This run uses the ASAP7 PDK with modified .lib files. The gates' delay, capacitance and power values were changed, so the results differ from those of the original ASAP7. The other PDK files (.lef, .gds, wire RC) are unchanged.

$ cat config.mk
export PLATFORM = asap7
export DESIGN_NAME = ysyx_23060229_axi_clint
export DESIGN_NICKNAME = d
export VERILOG_FILES = /design/src/rtl/ysyx_23060229_axi_pkg.sv /design/src/rtl/ysyx_23060229_clint_timer.sv /design/src/rtl/ysyx_23060229_axi_clint.sv
export SDC_FILE = /design/constraint.sdc
export NUM_CORES = 1
export LEC_CHECK = 0
export BUFFER_PORTS_ARGS = -buffer_cell BUFx2_ASAP7_75t_R
export CAP_MARGIN = 5
export CORE_MARGIN = 1.5
export CORE_UTILIZATION = 50
export CORNER = WC
export CTS_BUF_LIST = BUFx4_ASAP7_75t_R BUFx8_ASAP7_75t_R BUFx16f_ASAP7_75t_R
export DETAILED_ROUTE_END_ITERATION = 8
export PLACE_DENSITY = 0.74
export SYNTH_ARGS = -nofsm -noshare
export SYNTH_HDL_FRONTEND = slang
export SYNTH_SLANG_ARGS = --single-unit
export TNS_END_PERCENT = 5
export WC_NLDM_LIB_FILES = /design/modified/asap7sc7p5t_AO_RVT_SS_nldm_211120.lib /design/modified/asap7sc7p5t_INVBUF_RVT_SS_nldm_220122.lib /design/modified/asap7sc7p5t_OA_RVT_SS_nldm_211120.lib /design/modified/asap7sc7p5t_SIMPLE_RVT_SS_nldm_211120.lib /design/modified/asap7sc7p5t_SEQ_RVT_SS_nldm_220123.lib
$ cat constraint.sdc
# times in ps, capacitances in fF
create_clock -name clock -period 2610 [get_ports clock]
set_input_delay 522 -clock clock [delete_from_list [all_inputs] [get_ports clock]]
set_output_delay 522 -clock clock [all_outputs]
set_load 0.5 [all_outputs]
$ cat src/rtl/ysyx_23060229_axi_pkg.sv
`default_nettype none
// ============================================================================
// Module   : ysyx_23060229_axi_pkg
// Purpose  : Shared AXI response/burst codes, CLINT register offsets, FSM
//            state types and address helpers for the AXI CLINT slave.
// Revision : 1.0 - initial release
// ============================================================================
package ysyx_23060229_axi_pkg;

  localparam logic [1:0] RESP_OKAY   = 2'b00;
  localparam logic [1:0] RESP_SLVERR = 2'b10;
  localparam logic [1:0] RESP_DECERR = 2'b11;

  localparam logic [1:0] BURST_FIXED = 2'b00;
  localparam logic [1:0] BURST_INCR  = 2'b01;
  localparam logic [1:0] BURST_WRAP  = 2'b10;

  localparam logic [31:0] CLINT_OFF_LO = 32'd0;
  localparam logic [31:0] CLINT_OFF_HI = 32'd4;

  typedef enum logic [0:0] {
    R_IDLE = 1'b0,
    R_DATA = 1'b1
  } r_state_e;

  typedef enum logic [1:0] {
    W_IDLE = 2'd0,
    W_DATA = 2'd1,
    W_RESP = 2'd2
  } w_state_e;

  typedef enum logic [1:0] {
    SEL_NONE = 2'd0,
    SEL_LO   = 2'd1,
    SEL_HI   = 2'd2
  } clint_sel_e;

  // Which half of mtime a byte address selects; anything else is unmapped.
  function automatic clint_sel_e clint_decode(input logic [31:0] addr,
                                              input logic [31:0] base);
    logic [31:0] off;
    off = addr - base;
    if (off == CLINT_OFF_LO)      clint_decode = SEL_LO;
    else if (off == CLINT_OFF_HI) clint_decode = SEL_HI;
    else                          clint_decode = SEL_NONE;
  endfunction

  // Next beat address: FIXED holds, INCR and WRAP (treated as INCR) step a word.
  function automatic logic [31:0] next_addr(input logic [31:0] addr,
                                            input logic [1:0]  burst);
    case (burst)
      BURST_FIXED: next_addr = addr;
      BURST_INCR,
      BURST_WRAP:  next_addr = addr + 32'd4;
      default:     next_addr = addr + 32'd4;
    endcase
  endfunction

endpackage
`default_nettype wire

$ cat src/rtl/ysyx_23060229_clint_timer.sv
`default_nettype none
// ============================================================================
// Module   : ysyx_23060229_clint_timer
// Purpose  : 64-bit mtime counter advanced once every DIV clocks, with a
//            byte-granular write port that takes priority over the increment.
// Revision : 1.0 - initial release
// ============================================================================
module ysyx_23060229_clint_timer #(
  parameter int DIV = 1
) (
  input  logic        clock,
  input  logic        reset,
  input  logic [7:0]  i_wbe,
  input  logic [63:0] i_wdata,
  output logic [63:0] o_mtime
);

  localparam logic [15:0] c_div_last = 16'(DIV - 1);

  logic [15:0] presc_q, presc_d;
  logic [63:0] mtime_q, mtime_d;
  logic        tick;

  // Prescaler rollover produces the tick; a byte write replaces the tick update.
  always_comb begin
    tick    = (presc_q == c_div_last);
    presc_d = tick ? 16'd0 : presc_q + 16'd1;
    mtime_d = mtime_q;
    if (|i_wbe) begin
      for (int b = 0; b < 8; b++) begin
        if (i_wbe[b]) mtime_d[8*b +: 8] = i_wdata[8*b +: 8];
      end
    end else if (tick) begin
      mtime_d = mtime_q + 64'd1;
    end
  end

  // Counter and prescaler state.
  always_ff @(posedge clock or posedge reset) begin
    if (reset) begin
      presc_q <= 16'd0;
      mtime_q <= 64'd0;
    end else begin
      presc_q <= presc_d;
      mtime_q <= mtime_d;
    end
  end

  assign o_mtime = mtime_q;

endmodule
`default_nettype wire

$ cat src/rtl/ysyx_23060229_axi_clint.sv
`default_nettype none
// ============================================================================
// Module   : ysyx_23060229_axi_clint
// Purpose  : AXI4 slave exposing the 64-bit CLINT mtime at BASE_ADDR as two
//            32-bit words. Independent read and write FSMs; reads return a
//            snapshot taken at the AR handshake so bursts never tear.
//            Define YSYX_23060229_CLINT_WRITE_EN to make mtime writable;
//            otherwise writes are drained and answered with SLVERR.
// Revision : 1.0 - initial release
// ============================================================================
module ysyx_23060229_axi_clint
  import ysyx_23060229_axi_pkg::*;
#(
  parameter logic [31:0] BASE_ADDR = 32'h0200_0000,
  parameter int          DIV       = 1
) (
  input  logic        clock,
  input  logic        reset,
  input  logic [31:0] araddr,
  input  logic        arvalid,
  output logic        arready,
  input  logic [3:0]  arid,
  input  logic [7:0]  arlen,
  input  logic [2:0]  arsize,
  input  logic [1:0]  arburst,
  output logic [31:0] rdata,
  output logic [1:0]  rresp,
  output logic        rvalid,
  input  logic        rready,
  output logic        rlast,
  output logic [3:0]  rid,
  input  logic [31:0] awaddr,
  input  logic        awvalid,
  output logic        awready,
  input  logic [3:0]  awid,
  input  logic [7:0]  awlen,
  input  logic [2:0]  awsize,
  input  logic [1:0]  awburst,
  input  logic [31:0] wdata,
  input  logic [3:0]  wstrb,
  input  logic        wvalid,
  output logic        wready,
  input  logic        wlast,
  output logic [1:0]  bresp,
  output logic        bvalid,
  input  logic        bready,
  output logic [3:0]  bid
);

  logic [63:0] mtime;
  logic [7:0]  tm_wbe;
  logic [63:0] tm_wdata;

  ysyx_23060229_clint_timer #(.DIV(DIV)) u_timer (
    .clock   (clock),
    .reset   (reset),
    .i_wbe   (tm_wbe),
    .i_wdata (tm_wdata),
    .o_mtime (mtime)
  );

  // Read-side state
  r_state_e    r_state_q, r_state_d;
  logic        rvalid_q, rvalid_d, rlast_q, rlast_d;
  logic [31:0] rdata_q, rdata_d, raddr_q, raddr_d;
  logic [1:0]  rresp_q, rresp_d, rburst_q, rburst_d;
  logic [3:0]  rid_q, rid_d;
  logic [7:0]  rlen_q, rlen_d;
  logic [8:0]  rcnt_q, rcnt_d;
  logic [63:0] snap_q, snap_d;
  logic [33:0] beat;

  // Read data/response for one beat from a given snapshot.
  function automatic logic [33:0] rd_beat(input logic [31:0] addr, input logic [63:0] snap);
    case (clint_decode(addr, BASE_ADDR))
      SEL_LO:  rd_beat = {RESP_OKAY, snap[31:0]};
      SEL_HI:  rd_beat = {RESP_OKAY, snap[63:32]};
      default: rd_beat = {RESP_DECERR, 32'd0};
    endcase
  endfunction

  // Read FSM next state: capture the request and snapshot, then stream beats.
  always_comb begin
    r_state_d = r_state_q;
    rvalid_d  = rvalid_q;
    rlast_d   = rlast_q;
    rdata_d   = rdata_q;
    rresp_d   = rresp_q;
    rid_d     = rid_q;
    raddr_d   = raddr_q;
    rburst_d  = rburst_q;
    rlen_d    = rlen_q;
    rcnt_d    = rcnt_q;
    snap_d    = snap_q;
    beat      = 34'd0;
    case (r_state_q)
      R_IDLE: begin
        if (arvalid) begin
          snap_d    = mtime;
          raddr_d   = araddr;
          rburst_d  = arburst;
          rlen_d    = arlen;
          rid_d     = arid;
          rcnt_d    = 9'd0;
          beat      = rd_beat(araddr, mtime);
          rdata_d   = beat[31:0];
          rresp_d   = beat[33:32];
          rlast_d   = (arlen == 8'd0);
          rvalid_d  = 1'b1;
          r_state_d = R_DATA;
        end
      end
      R_DATA: begin
        if (rready) begin
          if (rlast_q) begin
            rvalid_d  = 1'b0;
            rlast_d   = 1'b0;
            r_state_d = R_IDLE;
          end else begin
            raddr_d = next_addr(raddr_q, rburst_q);
            rcnt_d  = rcnt_q + 9'd1;
            beat    = rd_beat(raddr_d, snap_q);
            rdata_d = beat[31:0];
            rresp_d = beat[33:32];
            rlast_d = (rcnt_d == {1'b0, rlen_q});
          end
        end
      end
      default: r_state_d = R_IDLE;
    endcase
  end

  // Read-side registers; reset aborts any burst in flight.
  always_ff @(posedge clock or posedge reset) begin
    if (reset) begin
      r_state_q <= R_IDLE;
      rvalid_q  <= 1'b0;
      rlast_q   <= 1'b0;
      rdata_q   <= 32'd0;
      rresp_q   <= 2'd0;
      rid_q     <= 4'd0;
      raddr_q   <= 32'd0;
      rburst_q  <= 2'd0;
      rlen_q    <= 8'd0;
      rcnt_q    <= 9'd0;
      snap_q    <= 64'd0;
    end else begin
      r_state_q <= r_state_d;
      rvalid_q  <= rvalid_d;
      rlast_q   <= rlast_d;
      rdata_q   <= rdata_d;
      rresp_q   <= rresp_d;
      rid_q     <= rid_d;
      raddr_q   <= raddr_d;
      rburst_q  <= rburst_d;
      rlen_q    <= rlen_d;
      rcnt_q    <= rcnt_d;
      snap_q    <= snap_d;
    end
  end

  // Ready is a state decode held low during reset so it rises right at release.
  assign arready = (r_state_q == R_IDLE) & ~reset;
  assign rvalid  = rvalid_q;
  assign rlast   = rlast_q;
  assign rdata   = rdata_q;
  assign rresp   = rresp_q;
  assign rid     = rid_q;

  // Write-side state
  w_state_e    w_state_q, w_state_d;
  logic        wready_q, wready_d, bvalid_q, bvalid_d, werr_q, werr_d, last_beat;
  logic [31:0] waddr_q, waddr_d;
  logic [1:0]  wburst_q, wburst_d, bresp_q, bresp_d;
  logic [3:0]  bid_q, bid_d;
  logic [7:0]  wlen_q, wlen_d;
  logic [8:0]  wcnt_q, wcnt_d;
`ifdef YSYX_23060229_CLINT_WRITE_EN
  logic        wdec_q, wdec_d;
`endif

  // Write FSM next state: AW, then exactly awlen+1 W beats, then B response.
  always_comb begin
    w_state_d = w_state_q;
    wready_d  = wready_q;
    bvalid_d  = bvalid_q;
    bresp_d   = bresp_q;
    bid_d     = bid_q;
    waddr_d   = waddr_q;
    wburst_d  = wburst_q;
    wlen_d    = wlen_q;
    wcnt_d    = wcnt_q;
    werr_d    = werr_q;
    last_beat = 1'b0;
    tm_wbe    = 8'd0;
    tm_wdata  = 64'd0;
`ifdef YSYX_23060229_CLINT_WRITE_EN
    wdec_d    = wdec_q;
`endif
    case (w_state_q)
      W_IDLE: begin
        if (awvalid) begin
          waddr_d   = awaddr;
          wburst_d  = awburst;
          wlen_d    = awlen;
          bid_d     = awid;
          wcnt_d    = 9'd0;
          werr_d    = 1'b0;
`ifdef YSYX_23060229_CLINT_WRITE_EN
          wdec_d    = 1'b0;
`endif
          wready_d  = 1'b1;
          w_state_d = W_DATA;
        end
      end
      W_DATA: begin
        if (wvalid) begin
          last_beat = (wcnt_q == {1'b0, wlen_q});
          // wlast must coincide with the counted final beat.
          if (wlast != last_beat) werr_d = 1'b1;
`ifdef YSYX_23060229_CLINT_WRITE_EN
          case (clint_decode(waddr_q, BASE_ADDR))
            SEL_LO: begin
              tm_wbe   = {4'd0, wstrb};
              tm_wdata = {32'd0, wdata};
            end
            SEL_HI: begin
              tm_wbe   = {wstrb, 4'd0};
              tm_wdata = {wdata, 32'd0};
            end
            default: wdec_d = 1'b1;
          endcase
`endif
          waddr_d = next_addr(waddr_q, wburst_q);
          wcnt_d  = wcnt_q + 9'd1;
          if (last_beat) begin
            wready_d  = 1'b0;
            bvalid_d  = 1'b1;
`ifdef YSYX_23060229_CLINT_WRITE_EN
            if (werr_d)      bresp_d = RESP_SLVERR;
            else if (wdec_d) bresp_d = RESP_DECERR;
            else             bresp_d = RESP_OKAY;
`else
            bresp_d   = RESP_SLVERR;
`endif
            w_state_d = W_RESP;
          end
        end
      end
      W_RESP: begin
        if (bready) begin
          bvalid_d  = 1'b0;
          w_state_d = W_IDLE;
        end
      end
      default: w_state_d = W_IDLE;
    endcase
  end

  // Write-side registers.
  always_ff @(posedge clock or posedge reset) begin
    if (reset) begin
      w_state_q <= W_IDLE;
      wready_q  <= 1'b0;
      bvalid_q  <= 1'b0;
      bresp_q   <= 2'd0;
      bid_q     <= 4'd0;
      waddr_q   <= 32'd0;
      wburst_q  <= 2'd0;
      wlen_q    <= 8'd0;
      wcnt_q    <= 9'd0;
      werr_q    <= 1'b0;
`ifdef YSYX_23060229_CLINT_WRITE_EN
      wdec_q    <= 1'b0;
`endif
    end else begin
      w_state_q <= w_state_d;
      wready_q  <= wready_d;
      bvalid_q  <= bvalid_d;
      bresp_q   <= bresp_d;
      bid_q     <= bid_d;
      waddr_q   <= waddr_d;
      wburst_q  <= wburst_d;
      wlen_q    <= wlen_d;
      wcnt_q    <= wcnt_d;
      werr_q    <= werr_d;
`ifdef YSYX_23060229_CLINT_WRITE_EN
      wdec_q    <= wdec_d;
`endif
    end
  end

  assign awready = (w_state_q == W_IDLE) & ~reset;
  assign wready  = wready_q;
  assign bvalid  = bvalid_q;
  assign bresp   = bresp_q;
  assign bid     = bid_q;

  // Transfer size is always a 32-bit word; write data is dropped when read-only.
  logic unused_inputs;
`ifdef YSYX_23060229_CLINT_WRITE_EN
  assign unused_inputs = ^{arsize, awsize};
`else
  assign unused_inputs = ^{arsize, awsize, wdata, wstrb};
`endif

endmodule
`default_nettype wire

$ cat asap7_excerpts/config.mk
# Excerpt of asap7/config.mk
# The design's config.mk overrides what is set with ?=.
export DONT_USE_CELLS          = *x1p*_ASAP7* *xp*_ASAP7*
export DONT_USE_CELLS          += SDF* ICG*
export MIN_ROUTING_LAYER       ?= M2
export MIN_CLK_ROUTING_LAYER   ?= M4
export MAX_ROUTING_LAYER       ?= M7
$ cat asap7_excerpts/tech.lef
# Excerpt of asap7/lef/asap7_tech_1x_201209.lef
LAYER M2
  TYPE ROUTING ;
  DIRECTION HORIZONTAL ;
  WIDTH 0.018 ;
  PITCH 0.045 0.036 ;
END M2
LAYER M3
  TYPE ROUTING ;
  DIRECTION VERTICAL ;
  PITCH 0.036 ;
  WIDTH 0.018 ;
END M3
LAYER M4
  TYPE ROUTING ;
  DIRECTION HORIZONTAL ;
  PITCH 0.048 ;
  WIDTH 0.024 ;
END M4
LAYER M5
  TYPE ROUTING ;
  DIRECTION VERTICAL ;
  PITCH 0.048 ;
  WIDTH 0.024 ;
END M5
LAYER M6
  TYPE ROUTING ;
  DIRECTION HORIZONTAL ;
  PITCH 0.064 ;
  WIDTH 0.032 ;
END M6
LAYER M7
  TYPE ROUTING ;
  DIRECTION VERTICAL ;
  PITCH 0.064 ;
  WIDTH 0.032 ;
  TYPE ROUTING ;
  DIRECTION VERTICAL ;
END M7
# Excerpt of asap7/lef/asap7sc7p5t_28_R_1x_220121a.lef
SITE asap7sc7p5t
  CLASS CORE ;
  SIZE 0.054 BY 0.270 ;
END asap7sc7p5t
$ cat asap7_excerpts/setRC.tcl
# Excerpt of asap7/setRC.tcl
# kohm/um and fF/um, for estimates until the routed wires are extracted.
set_layer_rc -layer M2 -resistance 4.62311E-02 -capacitance 1.84542E-01
set_layer_rc -layer M3 -resistance 3.63251E-02 -capacitance 1.53955E-01
set_layer_rc -layer M4 -resistance 2.03083E-02 -capacitance 1.89434E-01
set_layer_rc -layer M5 -resistance 1.93005E-02 -capacitance 1.71593E-01
set_layer_rc -layer M6 -resistance 1.18619E-02 -capacitance 1.76146E-01
set_layer_rc -layer M7 -resistance 1.25311E-02 -capacitance 1.47030E-01
set_wire_rc -signal -resistance 3.23151E-02 -capacitance 1.73323E-01
set_wire_rc -clock -resistance 5.13971E-02 -capacitance 1.44549E-01
$ cat asap7_excerpts/modified/cells.lib
/* Modified .lib (not the original ASAP7 values) */
/* An excerpt, not the whole library; the values are the modified ones that the flow read. Cells:
   for some kinds of gate, the type with the most total area after synthesis of run 1. Some cells of
   the worst setup path after layout of run 1 are included. Some of that path's arcs have their
   delay table, with only the index points near the path's slews and loads. The other tables are
   samples, cut to their first index points. Units and nominal conditions, the same in each file,
   are given once. Other cells, attributes and tables are omitted. */
/* /design/modified/asap7sc7p5t_AO_RVT_SS_nldm_211120.lib (modified) */
library (asap7sc7p5t_AO_RVT_SS_nldm_211120) {
  delay_model : table_lookup;
  capacitive_load_unit (1,ff);
  leakage_power_unit : "1pW";
  time_unit : "1ps";
  voltage_unit : "1V";
  input_threshold_pct_fall : 50;
  input_threshold_pct_rise : 50;
  nom_voltage : 0.63;
  output_threshold_pct_fall : 50;
  output_threshold_pct_rise : 50;
  slew_lower_threshold_pct_fall : 10;
  slew_lower_threshold_pct_rise : 10;
  slew_upper_threshold_pct_fall : 90;
  slew_upper_threshold_pct_rise : 90;
  lu_table_template (delay_template_7x7_x1) {
    variable_1 : input_net_transition;
    variable_2 : total_output_net_capacitance;
  }
  cell (AO21x1_ASAP7_75t_R) {
    area : 0.08748;
    leakage_power () {
      value : 1531.75;
    }
    pin (Y) {
      direction : output;
      function : "(A1 * A2) + (B)";
      max_capacitance : 46.08;
      timing () {
        related_pin : "A1";
        timing_sense : positive_unate;
        timing_type : combinational;
        cell_rise (delay_template_7x7_x1) {
          index_1 ("5, 10");
          index_2 ("0.72, 1.44, 2.88");
          values ( \
            "29.4365, 35.7004, 47.2409", \
            "30.9428, 37.2104, 48.7493" \
          );
        }
      }
    }
    pin (A1) {
      direction : input;
      capacitance : 0.658568;
    }
    pin (A2) {
      direction : input;
      capacitance : 0.676163;
    }
    pin (B) {
      direction : input;
      capacitance : 0.6773;
    }
  }
}
/* /design/modified/asap7sc7p5t_INVBUF_RVT_SS_nldm_220122.lib (modified) */
library (asap7sc7p5t_INVBUF_RVT_SS_nldm_211120) {
  lu_table_template (delay_template_7x7_x1) {
    variable_1 : input_net_transition;
    variable_2 : total_output_net_capacitance;
  }
  cell (BUFx2_ASAP7_75t_R) {
    area : 0.0729;
    leakage_power () {
      value : 2357.38;
    }
    pin (Y) {
      direction : output;
      function : "A";
      max_capacitance : 92.16;
      timing () {
        related_pin : "A";
        timing_sense : positive_unate;
        timing_type : combinational;
        cell_rise (delay_template_7x7_x1) {
          index_1 ("20, 40");
          index_2 ("1.44, 2.88");
          values ( \
            "28.1032, 33.0602", \
            "34.4999, 39.4761" \
          );
        }
        cell_fall (delay_template_7x7_x1) {
          index_1 ("5, 10, 20");
          index_2 ("1.44, 2.88");
          values ( \
            "26.0288, 30.3971", \
            "27.5817, 31.9359", \
            "30.9809, 35.3506" \
          );
        }
      }
    }
    pin (A) {
      direction : input;
      capacitance : 0.58754;
    }
  }
  cell (INVx1_ASAP7_75t_R) {
    area : 0.04374;
    leakage_power () {
      value : 1025.38;
    }
    pin (Y) {
      direction : output;
      function : "!A";
      max_capacitance : 46.08;
    }
    pin (A) {
      direction : input;
      capacitance : 0.711882;
    }
  }
  cell (INVx3_ASAP7_75t_R) {
    area : 0.0729;
    pin (Y) {
      direction : output;
      function : "!A";
      max_capacitance : 92.16;
      timing () {
        related_pin : "A";
        timing_sense : negative_unate;
        timing_type : combinational;
        cell_rise (delay_template_7x7_x1) {
          index_1 ("10, 20");
          index_2 ("11.52, 23.04");
          values ( \
            "29.5277, 52.689", \
            "32.9834, 56.1192" \
          );
        }
      }
    }
    pin (A) {
      direction : input;
      capacitance : 2.01987;
    }
  }
}
/* /design/modified/asap7sc7p5t_OA_RVT_SS_nldm_211120.lib (modified) */
library (asap7sc7p5t_OA_RVT_SS_nldm_211120) {
  lu_table_template (delay_template_7x7_x1) {
    variable_1 : input_net_transition;
    variable_2 : total_output_net_capacitance;
  }
  power_lut_template (power_template_7x7_x1) {
    variable_1 : input_transition_time;
    variable_2 : total_output_net_capacitance;
  }
  cell (OA21x2_ASAP7_75t_R) {
    area : 0.10206;
    leakage_power () {
      value : 2320.98;
    }
    pin (Y) {
      direction : output;
      function : "(A1 * B) + (A2 * B)";
      max_capacitance : 92.16;
      timing () {
        related_pin : "A1";
        timing_sense : positive_unate;
        timing_type : combinational;
        cell_rise (delay_template_7x7_x1) {
          index_1 ("5, 10, 20");
          index_2 ("1.44, 2.88");
          values ( \
            "33.217, 39.5994", \
            "34.9012, 41.2925", \
            "38.6988, 45.0595" \
          );
        }
      }
      internal_power () {
        related_pin : "B";
        when : "(!A1 * A2)";
        rise_power (power_template_7x7_x1) {
          index_1 ("5, 10, 20");
          index_2 ("1.44, 2.88");
          values ( \
            "0.10737, 0.112087", \
            "0.105868, 0.110418", \
            "0.103331, 0.107451" \
          );
        }
      }
    }
    pin (A1) {
      direction : input;
      capacitance : 0.574566;
    }
    pin (A2) {
      direction : input;
      capacitance : 0.608075;
    }
    pin (B) {
      direction : input;
      capacitance : 0.595401;
    }
  }
}
/* /design/modified/asap7sc7p5t_SIMPLE_RVT_SS_nldm_211120.lib (modified) */
library (asap7sc7p5t_SIMPLE_RVT_SS_nldm_211120) {
  lu_table_template (delay_template_7x7_x1) {
    variable_1 : input_net_transition;
    variable_2 : total_output_net_capacitance;
  }
  power_lut_template (power_template_7x7_x1) {
    variable_1 : input_transition_time;
    variable_2 : total_output_net_capacitance;
  }
  cell (AND2x2_ASAP7_75t_R) {
    area : 0.08748;
    leakage_power () {
      value : 3003.75;
    }
    pin (Y) {
      direction : output;
      function : "(A * B)";
      max_capacitance : 92.16;
      timing () {
        related_pin : "B";
        timing_sense : positive_unate;
        timing_type : combinational;
        cell_rise (delay_template_7x7_x1) {
          index_1 ("20, 40, 80, 160");
          index_2 ("1.44, 2.88");
          values ( \
            "46.336, 54.3257", \
            "55.2078, 63.165", \
            "68.1997, 76.3918", \
            "86.061, 94.5842" \
          );
        }
      }
    }
    pin (A) {
      direction : input;
      capacitance : 0.416171;
    }
    pin (B) {
      direction : input;
      capacitance : 0.456061;
    }
  }
  cell (NAND2x1_ASAP7_75t_R) {
    area : 0.08748;
    leakage_power () {
      value : 958.706;
    }
    pin (Y) {
      direction : output;
      function : "(!A) + (!B)";
      max_capacitance : 46.08;
      timing () {
        related_pin : "A";
        timing_sense : negative_unate;
        timing_type : combinational;
        cell_rise (delay_template_7x7_x1) {
          index_1 ("5, 10");
          index_2 ("0.72, 1.44, 2.88");
          values ( \
            "16.002, 21.076, 31.0102", \
            "17.7597, 22.8772, 32.8527" \
          );
        }
      }
      internal_power () {
        related_pin : "B";
        rise_power (power_template_7x7_x1) {
          index_1 ("5, 10, 20");
          index_2 ("0.72, 1.44");
          values ( \
            "0.148641, 0.15329", \
            "0.142536, 0.148357", \
            "0.137796, 0.140936" \
          );
        }
      }
    }
    pin (A) {
      direction : input;
      capacitance : 0.906401;
    }
    pin (B) {
      direction : input;
      capacitance : 0.905955;
    }
  }
  cell (NOR2x1_ASAP7_75t_R) {
    area : 0.08748;
    leakage_power () {
      value : 1880.02;
    }
    pin (Y) {
      direction : output;
      function : "(!A * !B)";
      max_capacitance : 46.08;
      timing () {
        related_pin : "A";
        timing_sense : negative_unate;
        timing_type : combinational;
        cell_rise (delay_template_7x7_x1) {
          index_1 ("5, 10");
          index_2 ("0.72, 1.44");
          values ( \
            "10.598, 14.132", \
            "11.8384, 15.3987" \
          );
        }
      }
    }
    pin (A) {
      direction : input;
      capacitance : 1.11884;
    }
    pin (B) {
      direction : input;
      capacitance : 1.13723;
    }
  }
  cell (OR3x1_ASAP7_75t_R) {
    area : 0.08748;
    leakage_power () {
      value : 1045.51;
    }
    pin (Y) {
      direction : output;
      function : "(A) + (B) + (C)";
      max_capacitance : 46.08;
      timing () {
        related_pin : "A";
        timing_sense : positive_unate;
        timing_type : combinational;
        cell_rise (delay_template_7x7_x1) {
          index_1 ("5, 10, 20");
          index_2 ("0.72, 1.44");
          values ( \
            "15.4006, 19.3022", \
            "16.7968, 20.7175", \
            "19.5811, 23.481" \
          );
        }
      }
    }
    pin (A) {
      direction : input;
      capacitance : 0.538195;
    }
    pin (B) {
      direction : input;
      capacitance : 0.500685;
    }
    pin (C) {
      direction : input;
      capacitance : 0.501196;
    }
  }
  cell (TIEHIx1_ASAP7_75t_R) {
    area : 0.04374;
    leakage_power () {
      value : 0.947957;
    }
    pin (H) {
      direction : output;
      function : "1";
    }
  }
  cell (XOR2x2_ASAP7_75t_R) {
    area : 0.16038;
    leakage_power () {
      value : 3653.6;
    }
    pin (Y) {
      direction : output;
      function : "(A * !B) + (!A * B)";
      max_capacitance : 92.16;
      timing () {
        related_pin : "A";
        timing_sense : positive_unate;
        timing_type : combinational;
        when : "!B";
        cell_rise (delay_template_7x7_x1) {
          index_1 ("5, 10, 20");
          index_2 ("1.44, 2.88, 5.76");
          values ( \
            "24.6214, 29.1723, 37.0134", \
            "25.7071, 30.2482, 38.0838", \
            "27.5773, 32.1183, 39.9413" \
          );
        }
      }
    }
    pin (A) {
      direction : input;
      capacitance : 0.965871;
    }
    pin (B) {
      direction : input;
      capacitance : 1.02732;
    }
  }
}
/* /design/modified/asap7sc7p5t_SEQ_RVT_SS_nldm_220123.lib (modified) */
library (asap7sc7p5t_SEQ_RVT_SS_nldm_220123) {
  lu_table_template (delay_template_7x7) {
    variable_1 : input_net_transition;
    variable_2 : total_output_net_capacitance;
  }
  power_lut_template (passive_power_template_7x1) {
    variable_1 : input_transition_time;
  }
  cell (DFFASRHQNx1_ASAP7_75t_R) {
    area : 0.37908;
    leakage_power () {
      value : 5766.32;
    }
    pin (QN) {
      direction : output;
      function : "IQN";
      max_capacitance : 46.08;
      timing () {
        related_pin : "CLK";
        timing_sense : non_unate;
        timing_type : rising_edge;
        cell_rise (delay_template_7x7) {
          index_1 ("5, 10, 20");
          index_2 ("0.72, 1.44, 2.88");
          values ( \
            "58.8207, 65.1627, 75.679", \
            "60.2574, 66.6109, 77.1242", \
            "63.1577, 69.5173, 80.0319" \
          );
        }
      }
    }
    pin (CLK) {
      direction : input;
      capacitance : 0.425302;
      internal_power () {
        when : "(!D * !RESETN * !SETN * !QN)";
        rise_power (passive_power_template_7x1) {
          index_1 ("5, 10");
          values ( \
            "0.246231, 0.244407" \
          );
        }
      }
    }
    pin (D) {
      direction : input;
      capacitance : 0.517255;
    }
    pin (RESETN) {
      direction : input;
      capacitance : 0.689944;
    }
    pin (SETN) {
      direction : input;
      capacitance : 1.00588;
    }
    ff (IQN,IQNN) {
      clear : "!SETN";
      clocked_on : "CLK";
      next_state : "!D";
      preset : "!RESETN";
    }
  }
}
Results with the modified .lib:
# --- Use of the excerpt's cells after synthesis of run 1 ---
synth_cell_usage:
  columns: ["cell", "count", "area_um2"]
  rows:
  - ["DFFASRHQNx1", 261, 98.940]
  - ["OA21x2", 177, 18.065]
  - ["NAND2x1", 111, 9.710]
  - ["XOR2x2", 57, 9.142]
  - ["AO21x1", 101, 8.835]
  - ["INVx1", 160, 6.998]
  - ["OR3x1", 62, 5.424]
  - ["AND2x2", 57, 4.986]
  - ["BUFx2", 67, 4.884]
  - ["NOR2x1", 29, 2.537]
  - ["TIEHIx1", 1, 0.044]
  - ["types not in the excerpt (27)", 342, 41.582]
  - ["all cells", 1425, 211.148]

# --- Worst setup path after layout of run 1, arc by arc ---
# With extracted wires. A load is pins plus wire; the timer also models wire resistance, so a delay can differ from the table's value at that load.
layout_path_start:
  path_kind: "input-to-output"
  port_arrival_ps: 522.0
layout_path_arcs:
  columns: ["cell", "arc", "edge_in_out", "input_wire_delay_ps", "input_transition_ps", "load_fF", "cell_delay_ps", "out_arrival_ps"]
  rows:
  - ["BUFx2", "A -> Y", "fall -> fall", 0.1, 0.2, 2.04, 26.3, 548.4]
  - ["INVx3", "A -> Y", "fall -> rise", 0.1, 16.9, 15.04, 37.5, 586.0]
  - ["AND2x2", "B -> Y", "rise -> rise", 4.4, 75.6, 0.68, 62.4, 652.8]
  - ["BUFx2", "A -> Y", "rise -> rise", 0.1, 26.9, 1.91, 31.8, 684.6]
layout_capture:
  t_arrival_ps: 685.0
  t_required_ps: 2088.0
  setup_slack_ps: 1403.0

Results with the modified .lib:
==> qor.yml, run 1 <==
outcome:
  status: "finished, final reports clean"
timing:
  skew_ps: 14.6
  slew_headroom_pct: 18.2
  fin_hold_ws_ps: 78.2
  final_max_slew_viol_count: 0
  period_minus_slack_ps: 1207
  period_share_pct: 46.2
  setup_tns_ps: 0
  worstMarginPinSlew_ps: 262
  rsz0062_at_grt: "no"
  max_freq_mhz: 828
  finalSetupViolCount: 0
  finalHoldViolCount: 0
synth:
  synthTopCellsByArea: "DFFASRHQNx1, OA21x2, NAND2x1"
  synth-adder-area-share_pct: 0
  synth_simple_gate_area_share_pct: 19.3
  ys_warn_count: 1
  seq_area_frac_synth_pct: 46.9
  synthArstFlopShare_pct: 100
  yosys.area.top_type: "DFFASRHQNx1"
  ys.flop_type: "DFFASRHQNx1"
  synth_compound_area_share_pct: 19.7
  synth_xor_area_share_pct: 7.90
  syn_area_um2: 211
  synth_comb_area_leader: "compound AO/OA/AOI/OAI gates"
  synth_top_area_share_pct: 46.9
  avgSynthCellArea_um2: 0.148
  ys_ff_latch: 261
  synthDistinctLibCells: 38
  syn_inst: 1425
drt:
  drtAntennaViolNets: 0
  vias: 14400
  wl_m4_um: 432
  routed_wirelength_mm: 4.31
  dr.first_iter.drc_count: 353
  drc_errors: 0
  viasPerCell: 7.42
  first_pass_iters: 4
  m3WireLength_mm: 2.10
  wl_per_cell_um: 2.22
  wl_m2_mm: 1.60
clock_tree:
  cts_hold_buf: 0
  cts-resized-gates: 0
  clockRootBuffer: "BUFx4"
  clk_pin_slew_ps: 24
  tritoncts: "built"
  cts_setup_buffers: 0
  clockBufferDepth: 3
  numCtsBuffers: 29
  cts_sinks: 261
  clock_latency_ps: 148
  cts_htree_levels: 1
hold_path:
  hold_path_class: "reg -> reg"
  hold_start: "raddr_q[5]"
  whs_path_depth: 1
power:
  power.leakage_nw: 2660
  cellPowerDensity_nw_per_um2: 1750
  max-vdd-ir-drop_mv: 0.674
floorplanning:
  die_y_um: 23.5
  pin_count: 192
  die_area_um2: 555
  die_x_um: 23.5
  std_cell_rows: 75
  initial_core_util_pct: 50.8
  core-area_um2: 416
layout:
  antenna_cells: 0
  finalNetCount: 1913
  n_fill_cell: 2097
  multi_input_area_um2: 99.1
  drive_gt1_share_pct: 32.8
  area_growth_pct: 13.0
  mostFrequentLayoutCells: "DFFASRHQNx1, TIEHIx1, OA21x2"
  register_area_um2: 98.9
setup_path:
  path_class: "in -> out"
  slowest_delay_ps: 62
  crit_path_max_fanout: 16
  required_ps: 2088
  cp.arrival_ps: 685
  slowest_stage: "AND2x2"
  cp-end-kind: "output port"
  cp_num_cells: 4
  crit_buf_inv: 3
  ff2ff_path_depth: 9
  path_common_cell: "BUFx2"
  start_kind: "primary input"
  cp_top_family: "buffers and inverters"
  crit_path_start: "reset"
  path_cells: "BUFx2 -> INVx3 -> AND2x2 -> BUFx2"
  rr_startpoint: "raddr_q[2]"
global_route:
  overflow: 0
  grt_max_degree: 85
  grtUsageTotal_pct: 9.13
  grt_pass1_vias: 13100
  grt_pass1_wl_mm: 6.79
placement:
  numPortBuffers: 113
  gp_congestion: 0.558
  dp_hpwl_mm: 2.84
run:
  maxCapViolCount: 0
layout make-up:
class                      count  share of cell area, %
clock buffer                  46                   3.07
clock inverter                 8                  0.220
inverter                     160                   2.95
multi-input combinational    926                   41.5
sequential                   261                   41.5
tap                          150                   1.83
tie                          262                   4.80
timing repair buffer         131                   4.12
Yosys cell counts (20+ instances only):
master / count
OR4x1: 46
XNOR2x2: 47
OR3x1: 62
INVx1: 160
OAI21x1: 61
OR5x1: 20
XOR2x2: 57
OA21x2: 177
BUFx2: 67
DFFASRHQNx1: 261
AND2x2: 57
NAND2x1: 111
OR2x2: 25
AO21x1: 101
AND3x1: 52
NOR2x1: 29
logic make-up after synthesis:
logic type,after synthesis
flops,261
buf+inv,236
xor+xnor,104
other cells,2
compound gates,391
simple gates,431
layer usage:
metal / global-route usage, % / part of all wire, %
M4: 1.97 / 10
M2: 22.2 / 37
M6: 0 / 0
M3: 18.5 / 49
M5: 2.20 / 4.2
M7: 0 / 0
power by group:
group / switching [mW] / leakage [nW] / total, mW / internal [mW]
clock network: 0.0338 / 179 / 0.0762 / 0.0422
registers: 0.0236 / 861 / 0.173 / 0.149
logic: 0.0836 / 1620 / 0.169 / 0.0835
total: 0.141 / 2660 / 0.418 / 0.274
state kept, by name, indices dropped and copies added, names as in the netlist, 2 cells and up:
signal and count:
rlen_q 8, rdata 32, rcnt_q 9, snap_q 64, bid 4, rid 4, w_state_q 2, rburst_q 2
u_timer.o_mtime 64, wcnt_q 9, u_timer.presc_q 16, raddr_q 32, wlen_q 8
metrics by stage:
| step | power, mW | worst slack, ps | std cells | util (%) | cell area (um2) |
|---|---|---|---|---|---|
| floorplan | 0.317 | 66.7 | 1685 | - | 223 |
| global placement | 0.340 | 1384 | 1890 | 55.5 | 231 |
| detailed placement | 0.343 | 1379 | 1890 | 55.5 | 231 |
| CTS | 0.419 | 1400 | 1944 | 57.4 | 239 |
| global route | 0.433 | 1394 | 1944 | 57.4 | 239 |
| finish | 0.418 | 1403 | 1944 | 57.4 | 239 |
path summary, 6_finish.rpt:
check | to | slack [ps]
max | arready | 1403
min | raddr_q[5] | 78
max reg2reg | rdata[19] | 1734
min reg2reg | raddr_q[5] | 78
max in group asynchronous | rdata[6] | 1897
min in group asynchronous | bresp[1] | 400
Note: power is estimated with default switching activity, not from simulation.
==> run 2: changes to the inputs <==
--- a/config.mk
+++ b/config.mk
@@ -5,6 +5,7 @@
 export SDC_FILE = /design/constraint.sdc
 export NUM_CORES = 1
 export LEC_CHECK = 0
+export ABC_AREA = 1
 export BUFFER_PORTS_ARGS = -buffer_cell BUFx2_ASAP7_75t_R
 export CAP_MARGIN = 5
 export CORE_MARGIN = 1.5
@@ -12,7 +13,7 @@
 export CORNER = WC
 export CTS_BUF_LIST = BUFx4_ASAP7_75t_R BUFx8_ASAP7_75t_R BUFx16f_ASAP7_75t_R
 export DETAILED_ROUTE_END_ITERATION = 8
-export PLACE_DENSITY = 0.74
+export PLACE_DENSITY = 0.76
 export SYNTH_ARGS = -nofsm -noshare
 export SYNTH_HDL_FRONTEND = slang
 export SYNTH_SLANG_ARGS = --single-unit
==> constraint.sdc (replaced) <==
# times in ps, capacitances in fF
create_clock -name clock -period 1020 [get_ports clock]
set_input_delay 204 -clock clock [delete_from_list [all_inputs] [get_ports clock]]
set_output_delay 204 -clock clock [all_outputs]
set_load 0.5 [all_outputs]
Results with the modified .lib:
==> run 2 against run 1 <==
Against the previous run:
- critical path depth up 9
- sequential share of layout area down 2.7 points
- final area increased by 7.0%
- highest routed layer unchanged
- cell count increased by 7.9%
- critical endpoint is now rdata[2]
- global-route usage shrank 0.32 points
- synthesized area is 9.8% higher
- combinational power rose by 130%
- clock skew down 3.2 ps
==> qor.yml, run 2 <==
outcome:
  status: "finished, final reports clean"  # unchanged
run:
  maxCapViolCount: 0  # unchanged
layout:
  finalNetCount: 2073  # was 1913
  final_area_um2: 255  # was 239 um2
  mostFrequentLayoutCells: "DFFASRHQNx1, TIEHIx1, INVx1"  # was DFFASRHQNx1, TIEHIx1, OA21x2
  postLayoutCoreUtil_pct: 55.7  # was 57.4%
  fin_cells: 2097  # was 1944
  antenna_cells: 0  # unchanged
  area_growth_pct: 10.1  # was 13.0%
  drive_gt1_share_pct: 19.9  # was 32.8%
floorplanning:
  die_y_um: 24.5  # was 23.5 um
  pin_count: 192  # unchanged
  std_cell_rows: 79  # was 75
  die_x_um: 24.5  # was 23.5 um
  core-area_um2: 458  # was 416 um2
  die_area_um2: 602  # was 555 um2
  initial_core_util_pct: 50.6  # was 50.8%
setup_path:
  cp-end-kind: "flip-flop"  # was output port
  rrSetupSlack_ps: 302  # was 1734 ps
  path_class: "reg -> reg"  # was in -> out
  r2r_end: "rdata[2]"  # was rdata[19]
  cp.arrival_ps: 817  # was 685 ps
  start_kind: "flip-flop"  # was primary input
  crit_path_max_fanout: 19  # was 16
  ff2ff_path_depth: 13  # was 9
  endpoint: "rdata[2]"  # was arready
  rr_startpoint: "rburst_q[0]"  # was raddr_q[2]
  crit_path_start: "rburst_q[0]"  # was reset
  required_ps: 1119  # was 2088 ps
placement:
  gp_congestion: 0.552  # was 0.558
  post-place-cells: 2072  # was 1890
  numPortBuffers: 113  # unchanged
  dp_hpwl_mm: 3.14  # was 2.84 mm
  place_area_um2: 249  # was 231 um2
  dp_slack_ps: 303  # was 1379 ps
drt:
  drc_errors: 0  # unchanged
  vias: 15000  # was 14400
  routed_wirelength_mm: 4.53  # was 4.31 mm
  first_pass_iters: 3  # was 4
  drtAntennaViolNets: 0  # unchanged
  dr.first_iter.drc_count: 325  # was 353
  viasPerCell: 7.16  # was 7.42
  wl_per_cell_um: 2.16  # was 2.22 um
timing:
  finalHoldViolCount: 0  # unchanged
  setup_slack_ps: 302  # was 1403 ps
  period_share_pct: 70.4
  max_freq_mhz: 1390
  slew_headroom_pct: 3.81  # was 18.2%
  setup_tns_ps: 0  # unchanged
  fin_hold_ws_ps: 70.1  # was 78.2 ps
  worstMarginPinSlew_ps: 308  # was 262 ps
  skew_ps: 11.4  # was 14.6 ps
  period_minus_slack_ps: 718
  rsz0062_at_grt: "no"  # unchanged
  final_max_slew_viol_count: 0  # unchanged
  finalSetupViolCount: 0  # unchanged
global_route:
  grtUsageTotal_pct: 8.81  # was 9.13%
  overflow: 0  # unchanged
  grt_max_degree: 105  # was 85
  grt_pass1_vias: 14000  # was 13100
  grt_pass1_wl_mm: 7.19  # was 6.79 mm
synth:
  ys.flop_type: "DFFASRHQNx1"  # unchanged
  seq_area_frac_synth_pct: 42.7  # was 46.9%
  syn_inst: 1598  # was 1425
  synth_top_area_share_pct: 42.7  # was 46.9%
  synth.most_common_cell: "DFFASRHQNx1"  # unchanged
  synthTopCellsByArea: "DFFASRHQNx1, NOR3x1, NOR2x1"  # was DFFASRHQNx1, OA21x2, NAND2x1
  ys_ff_latch: 261  # unchanged
  synthArstFlopShare_pct: 100  # unchanged
  synthDistinctLibCells: 39  # was 38
  syn_area_um2: 232  # was 211 um2
  synth_common_cells: "DFFASRHQNx1, INVx1, NOR2x1, AO21x1, NOR3x1"  # was DFFASRHQNx1, OA21x2, INVx1, NAND2x1, AO21x1
  ys_warn_count: 1  # unchanged
  avgSynthCellArea_um2: 0.145  # was 0.148 um2
  yosys.area.top_type: "DFFASRHQNx1"  # unchanged
hold_path:
  whs_path_depth: 1  # unchanged
  hold_path_class: "reg -> reg"  # unchanged
clock_tree:
  cts_sinks: 261  # unchanged
  clk_pin_slew_ps: 24  # about the same
  clockRootBuffer: "BUFx8"  # was BUFx4
  tritoncts: "built"  # unchanged
  clock_latency_ps: 115  # was 148 ps
  cts_setup_buffers: 0  # unchanged
  numCtsBuffers: 15  # was 29
  cts_htree_levels: 1  # unchanged
  cts_hold_buf: 0  # unchanged
  clockBufferDepth: 3  # unchanged
  cts-resized-gates: 0  # unchanged
power:
  power.total_uw: 884  # was 418 uW
  cellPowerDensity_nw_per_um2: 3460  # was 1750 nW/um2
  power.leakage_nw: 2910  # was 2660 nW
  max-vdd-ir-drop_mv: 4.68  # was 0.674 mV
[run 2: layout make-up]
| cell class | count | area (um2) |
|---|---|---|
| repair buffers | 129 | 10.0 |
| clock buffers | 23 | 5.85 |
| fillers | 2268 | 203 |
| tie cells | 262 | 11.5 |
| well taps | 158 | 4.61 |
| multi-input cells | 1051 | 115 |
| inverters | 211 | 9.45 |
| flip-flops and latches | 261 | 98.9 |
| clock inverters | 2 | 0.190 |
[run 2: where the power goes]
part           switching, mW  total (mW)  internal (mW)
sequential            0.0440       0.319          0.274
combinational          0.221       0.389          0.165
clock                 0.0832       0.177         0.0935
total                  0.349       0.884          0.533
[run 2: metal layers]
metal / up-vias / routed length, um / GRT usage (%)
M1: 5559 / - / -
M2: 8543 / 1690 / 21.2
M3: 810 / 2320 / 18.7
M4: 99 / 419 / 1.52
M5: 0 / 108 / 1.42
M6: 0 / 0 / 0
M7: - / 0 / 0
[run 2: critical path, cell delays in order (launching register included)]
cell and delay [ps]:
DFFASRHQNx1 86, NAND2x2 45, NAND2x2 55, NOR2x2 35
NAND2x2 37, XOR2x1 40, NOR3x1 23, NAND2x2 32
NOR3x2 23, NAND2x2 92, BUFx5 105, NOR3x1 40
NOR3x1 22, OAI21x1 21
[run 2: worst min path at each step]
stage                         from  slack [ps]  endpoint
final                     bresp[1]          70  bresp[1]
after global routing      bresp[1]          73  bresp[1]
after CTS                 bresp[1]          71  bresp[1]
after detailed placement  bresp[1]          71  bresp[1]
after global placement    bresp[1]          69  bresp[1]
after floorplan           bresp[1]          66  bresp[1]
[run 2: cell families after synthesis]
kind of cell / count (synthesis) / share of synthesized area, %
other: 2 / 0.0377
flip-flops: 261 / 42.7
buffers and inverters: 284 / 7.81
AND/OR/NAND/NOR: 619 / 27.9
AO/OA/AOI/OAI: 314 / 13.4
XOR/XNOR: 118 / 8.17
==> run 3: changes to the inputs <==
==> constraint.sdc (replaced) <==
# times in ps, capacitances in fF
create_clock -name clock -period 609 [get_ports clock]
set_input_delay 121.8 -clock clock [delete_from_list [all_inputs] [get_ports clock]]
set_output_delay 121.8 -clock clock [all_outputs]
set_load 0.5 [all_outputs]
Results with the modified .lib:
==> run 3 against run 2 <==
Against the previous run:
- total power increased by 69%
- global-route usage is essentially flat
- clock power up 72%
- final area grew 0.98%
- worst hold slack worse by 28 ps
- worst setup slack lost 300 ps
- utilization grew 0.54 points
- largest power group unchanged
- die area unchanged
- critical endpoint is now rdata[18]
==> qor.yml, run 3 (same netlist as run 2, synthesis figures left out) <==
layout:
  n_fill_cell: 2305  # was 2268
  mostFrequentLayoutCells: "DFFASRHQNx1, TIEHIx1, INVx1"  # unchanged
  area_growth_pct: 11.2  # was 10.1%
  drive_gt1_share_pct: 20.3  # was 19.9%
  finalNetCount: 2078  # was 2073
  multi_input_area_um2: 115  # about the same
  antenna_cells: 0  # unchanged
  register_area_um2: 98.9  # unchanged
setup_path:
  path_cells: "NAND2x2 -> BUFx4f -> NAND2x1 -> NOR3x1 -> NAND2x1 -> NOR2x2 -> NAND2x2 -> XOR2x1 -> NAND2x1 -> NOR2x1 -> NAND2x2 -> BUFx24 -> NOR3x1 -> NOR3x1 -> OAI21x1"  # was NAND2x2 -> NAND2x2 -> NOR2x2 -> NAND2x2 -> XOR2x1 -> NOR3x1 -> NAND2x2 -> NOR3x2 -> NAND2x2 -> BUFx5 -> NOR3x1 -> NOR3x1 -> OAI21x1
  cp_top_family: "simple AND/OR/NAND/NOR gates"  # unchanged
  start_kind: "flip-flop"  # unchanged
  cp.arrival_ps: 688  # was 817 ps
  r2r_end: "rdata[18]"  # was rdata[2]
  rrSetupSlack_ps: 7  # was 302 ps
  path_class: "reg -> reg"  # unchanged
  slowest_stage: "DFFASRHQNx1"  # was BUFx5
  required_ps: 694  # was 1119 ps
  crit_path_start: "rburst_q[1]"  # was rburst_q[0]
  crit_buf_inv: 2  # was 1
  crit_path_max_fanout: 36  # was 19
  ff2ff_path_depth: 15  # was 13
  rr_startpoint: "rburst_q[1]"  # was rburst_q[0]
  cp-end-kind: "flip-flop"  # unchanged
  slowest_delay_ps: 86  # was 105 ps
floorplanning:
  pin_count: 192  # unchanged
  initial_core_util_pct: 50.6  # unchanged
  die_y_um: 24.5  # unchanged
  die_x_um: 24.5  # unchanged
  std_cell_rows: 79  # unchanged
  core-area_um2: 458  # unchanged
  die_area_um2: 602  # unchanged
drt:
  routed_wirelength_mm: 4.48  # was 4.53 mm
  drc_errors: 0  # unchanged
  dr.first_iter.drc_count: 342  # was 325
  drtAntennaViolNets: 0  # unchanged
  viasPerCell: 7.15  # was 7.16
  wl_per_cell_um: 2.13  # was 2.16 um
  first_pass_iters: 4  # was 3
  vias: 15000  # about the same
placement:
  dp_hpwl_mm: 3.12  # was 3.14 mm
  gp_congestion: 0.548  # was 0.552
  dp_slack_ps: 30.9  # was 303 ps
  numPortBuffers: 113  # unchanged
timing:
  rsz0062_at_grt: "yes"  # was no
  finalSetupViolCount: 0  # unchanged
  final_max_slew_viol_count: 0  # unchanged
  skew_ps: 13.2  # was 11.4 ps
  period_share_pct: 98.9  # was 70.4%
  period_minus_slack_ps: 602  # was 718 ps
  slew_headroom_pct: 6.64  # was 3.81%
  fin_hold_ws_ps: 41.8  # was 70.1 ps
  max_freq_mhz: 1660  # was 1390 MHz
  setup_slack_ps: 6.55  # was 302 ps
  finalHoldViolCount: 0  # unchanged
  worstMarginPinSlew_ps: 299  # was 308 ps
global_route:
  grt_pass1_wl_mm: 7.22  # was 7.19 mm
  grt_pass1_vias: 13800  # was 14000
  grtUsageTotal_pct: 8.85  # was 8.81%
  grt_max_degree: 163  # was 105
  overflow: 0  # unchanged
clock_tree:
  clockBufferDepth: 3  # unchanged
  clock_latency_ps: 121  # was 115 ps
  cts_hold_buf: 0  # unchanged
  numCtsBuffers: 16  # was 15
  cts_htree_levels: 1  # unchanged
  cts_sinks: 261  # unchanged
  clockRootBuffer: "BUFx8"  # unchanged
  tritoncts: "built"  # unchanged
  clk_pin_slew_ps: 26  # was 24 ps
power:
  cellPowerDensity_nw_per_um2: 5800  # was 3460 nW/um2
  power.leakage_nw: 2990  # was 2910 nW
  max-vdd-ir-drop_mv: 9.69  # was 4.68 mV
run:
  maxCapViolCount: 0  # unchanged
hold_path:
  hold_path_class: "in -> async"  # was reg -> reg
outcome:
  status: "finished, final reports clean"  # unchanged
==> run 3: cell types whose count changed in the layout (fill, tap and decap cells not counted), moves of 2 or more <==
cell / delta
BUFx16f: +2
BUFx6f: +5
NOR3x2: +2
INVx3: +3
BUFx8: -4
NOR3x1: -2
BUFx3: -2
BUFx24: +3
BUFx5: -4
==> run 3: worst max-delay path by stage <==
stage                      to  slack, ps  depth (start not counted)
CTS                 rdata[17]         20                         15
floorplan             awready          1                          2
global route        rdata[16]        -12                         15
detailed placement  rdata[14]         31                         15
finish              rdata[18]          7                         15
global placement    rdata[16]         35                         14
==> run 3: cell type report <==
type	count	area share (%)
multi-input combinational	1051	44.6
tap	158	1.79
inverter	211	3.66
clock buffer	21	2.25
tie	262	4.44
clock inverter	6	0.271
timing repair buffer	133	4.56
sequential	261	38.4
==> run 3: timing repair <==
action | in CTS | in global routing
setup buffers | 0 | 1
gates resized for setup | 0 | 4
setup endpoints to repair | 0 | 9
==> run 3: report_power, final <==
part	internal, mW	switching [mW]	leakage, nW
sequential	0.459	0.0730	764
combinational	0.281	0.375	2060
clock	0.159	0.146	168
total	0.898	0.593	2990
==> run 3: per-layer routing <==
metal	vias up	routed length, um	global-route usage, %
M1	5568	-	-
M2	8506	1700	21.7
M3	866	2260	18.5
M4	103	407	1.45
M5	2	120	1.48
M6	0	0	0
M7	-	0	0
==> run 3: through the flow <==
step	TNS, ps	util, %	std cells	area (um2)	total power, mW
after floorplan	0	-	1858	243	1.11
after global placement	0	54.7	2075	251	1.19
after detailed placement	0	54.7	2075	251	1.19
after CTS	0	56.1	2102	257	1.50
after global routing	-71.5	56.2	2103	258	1.55
final	0	56.2	2103	258	1.49
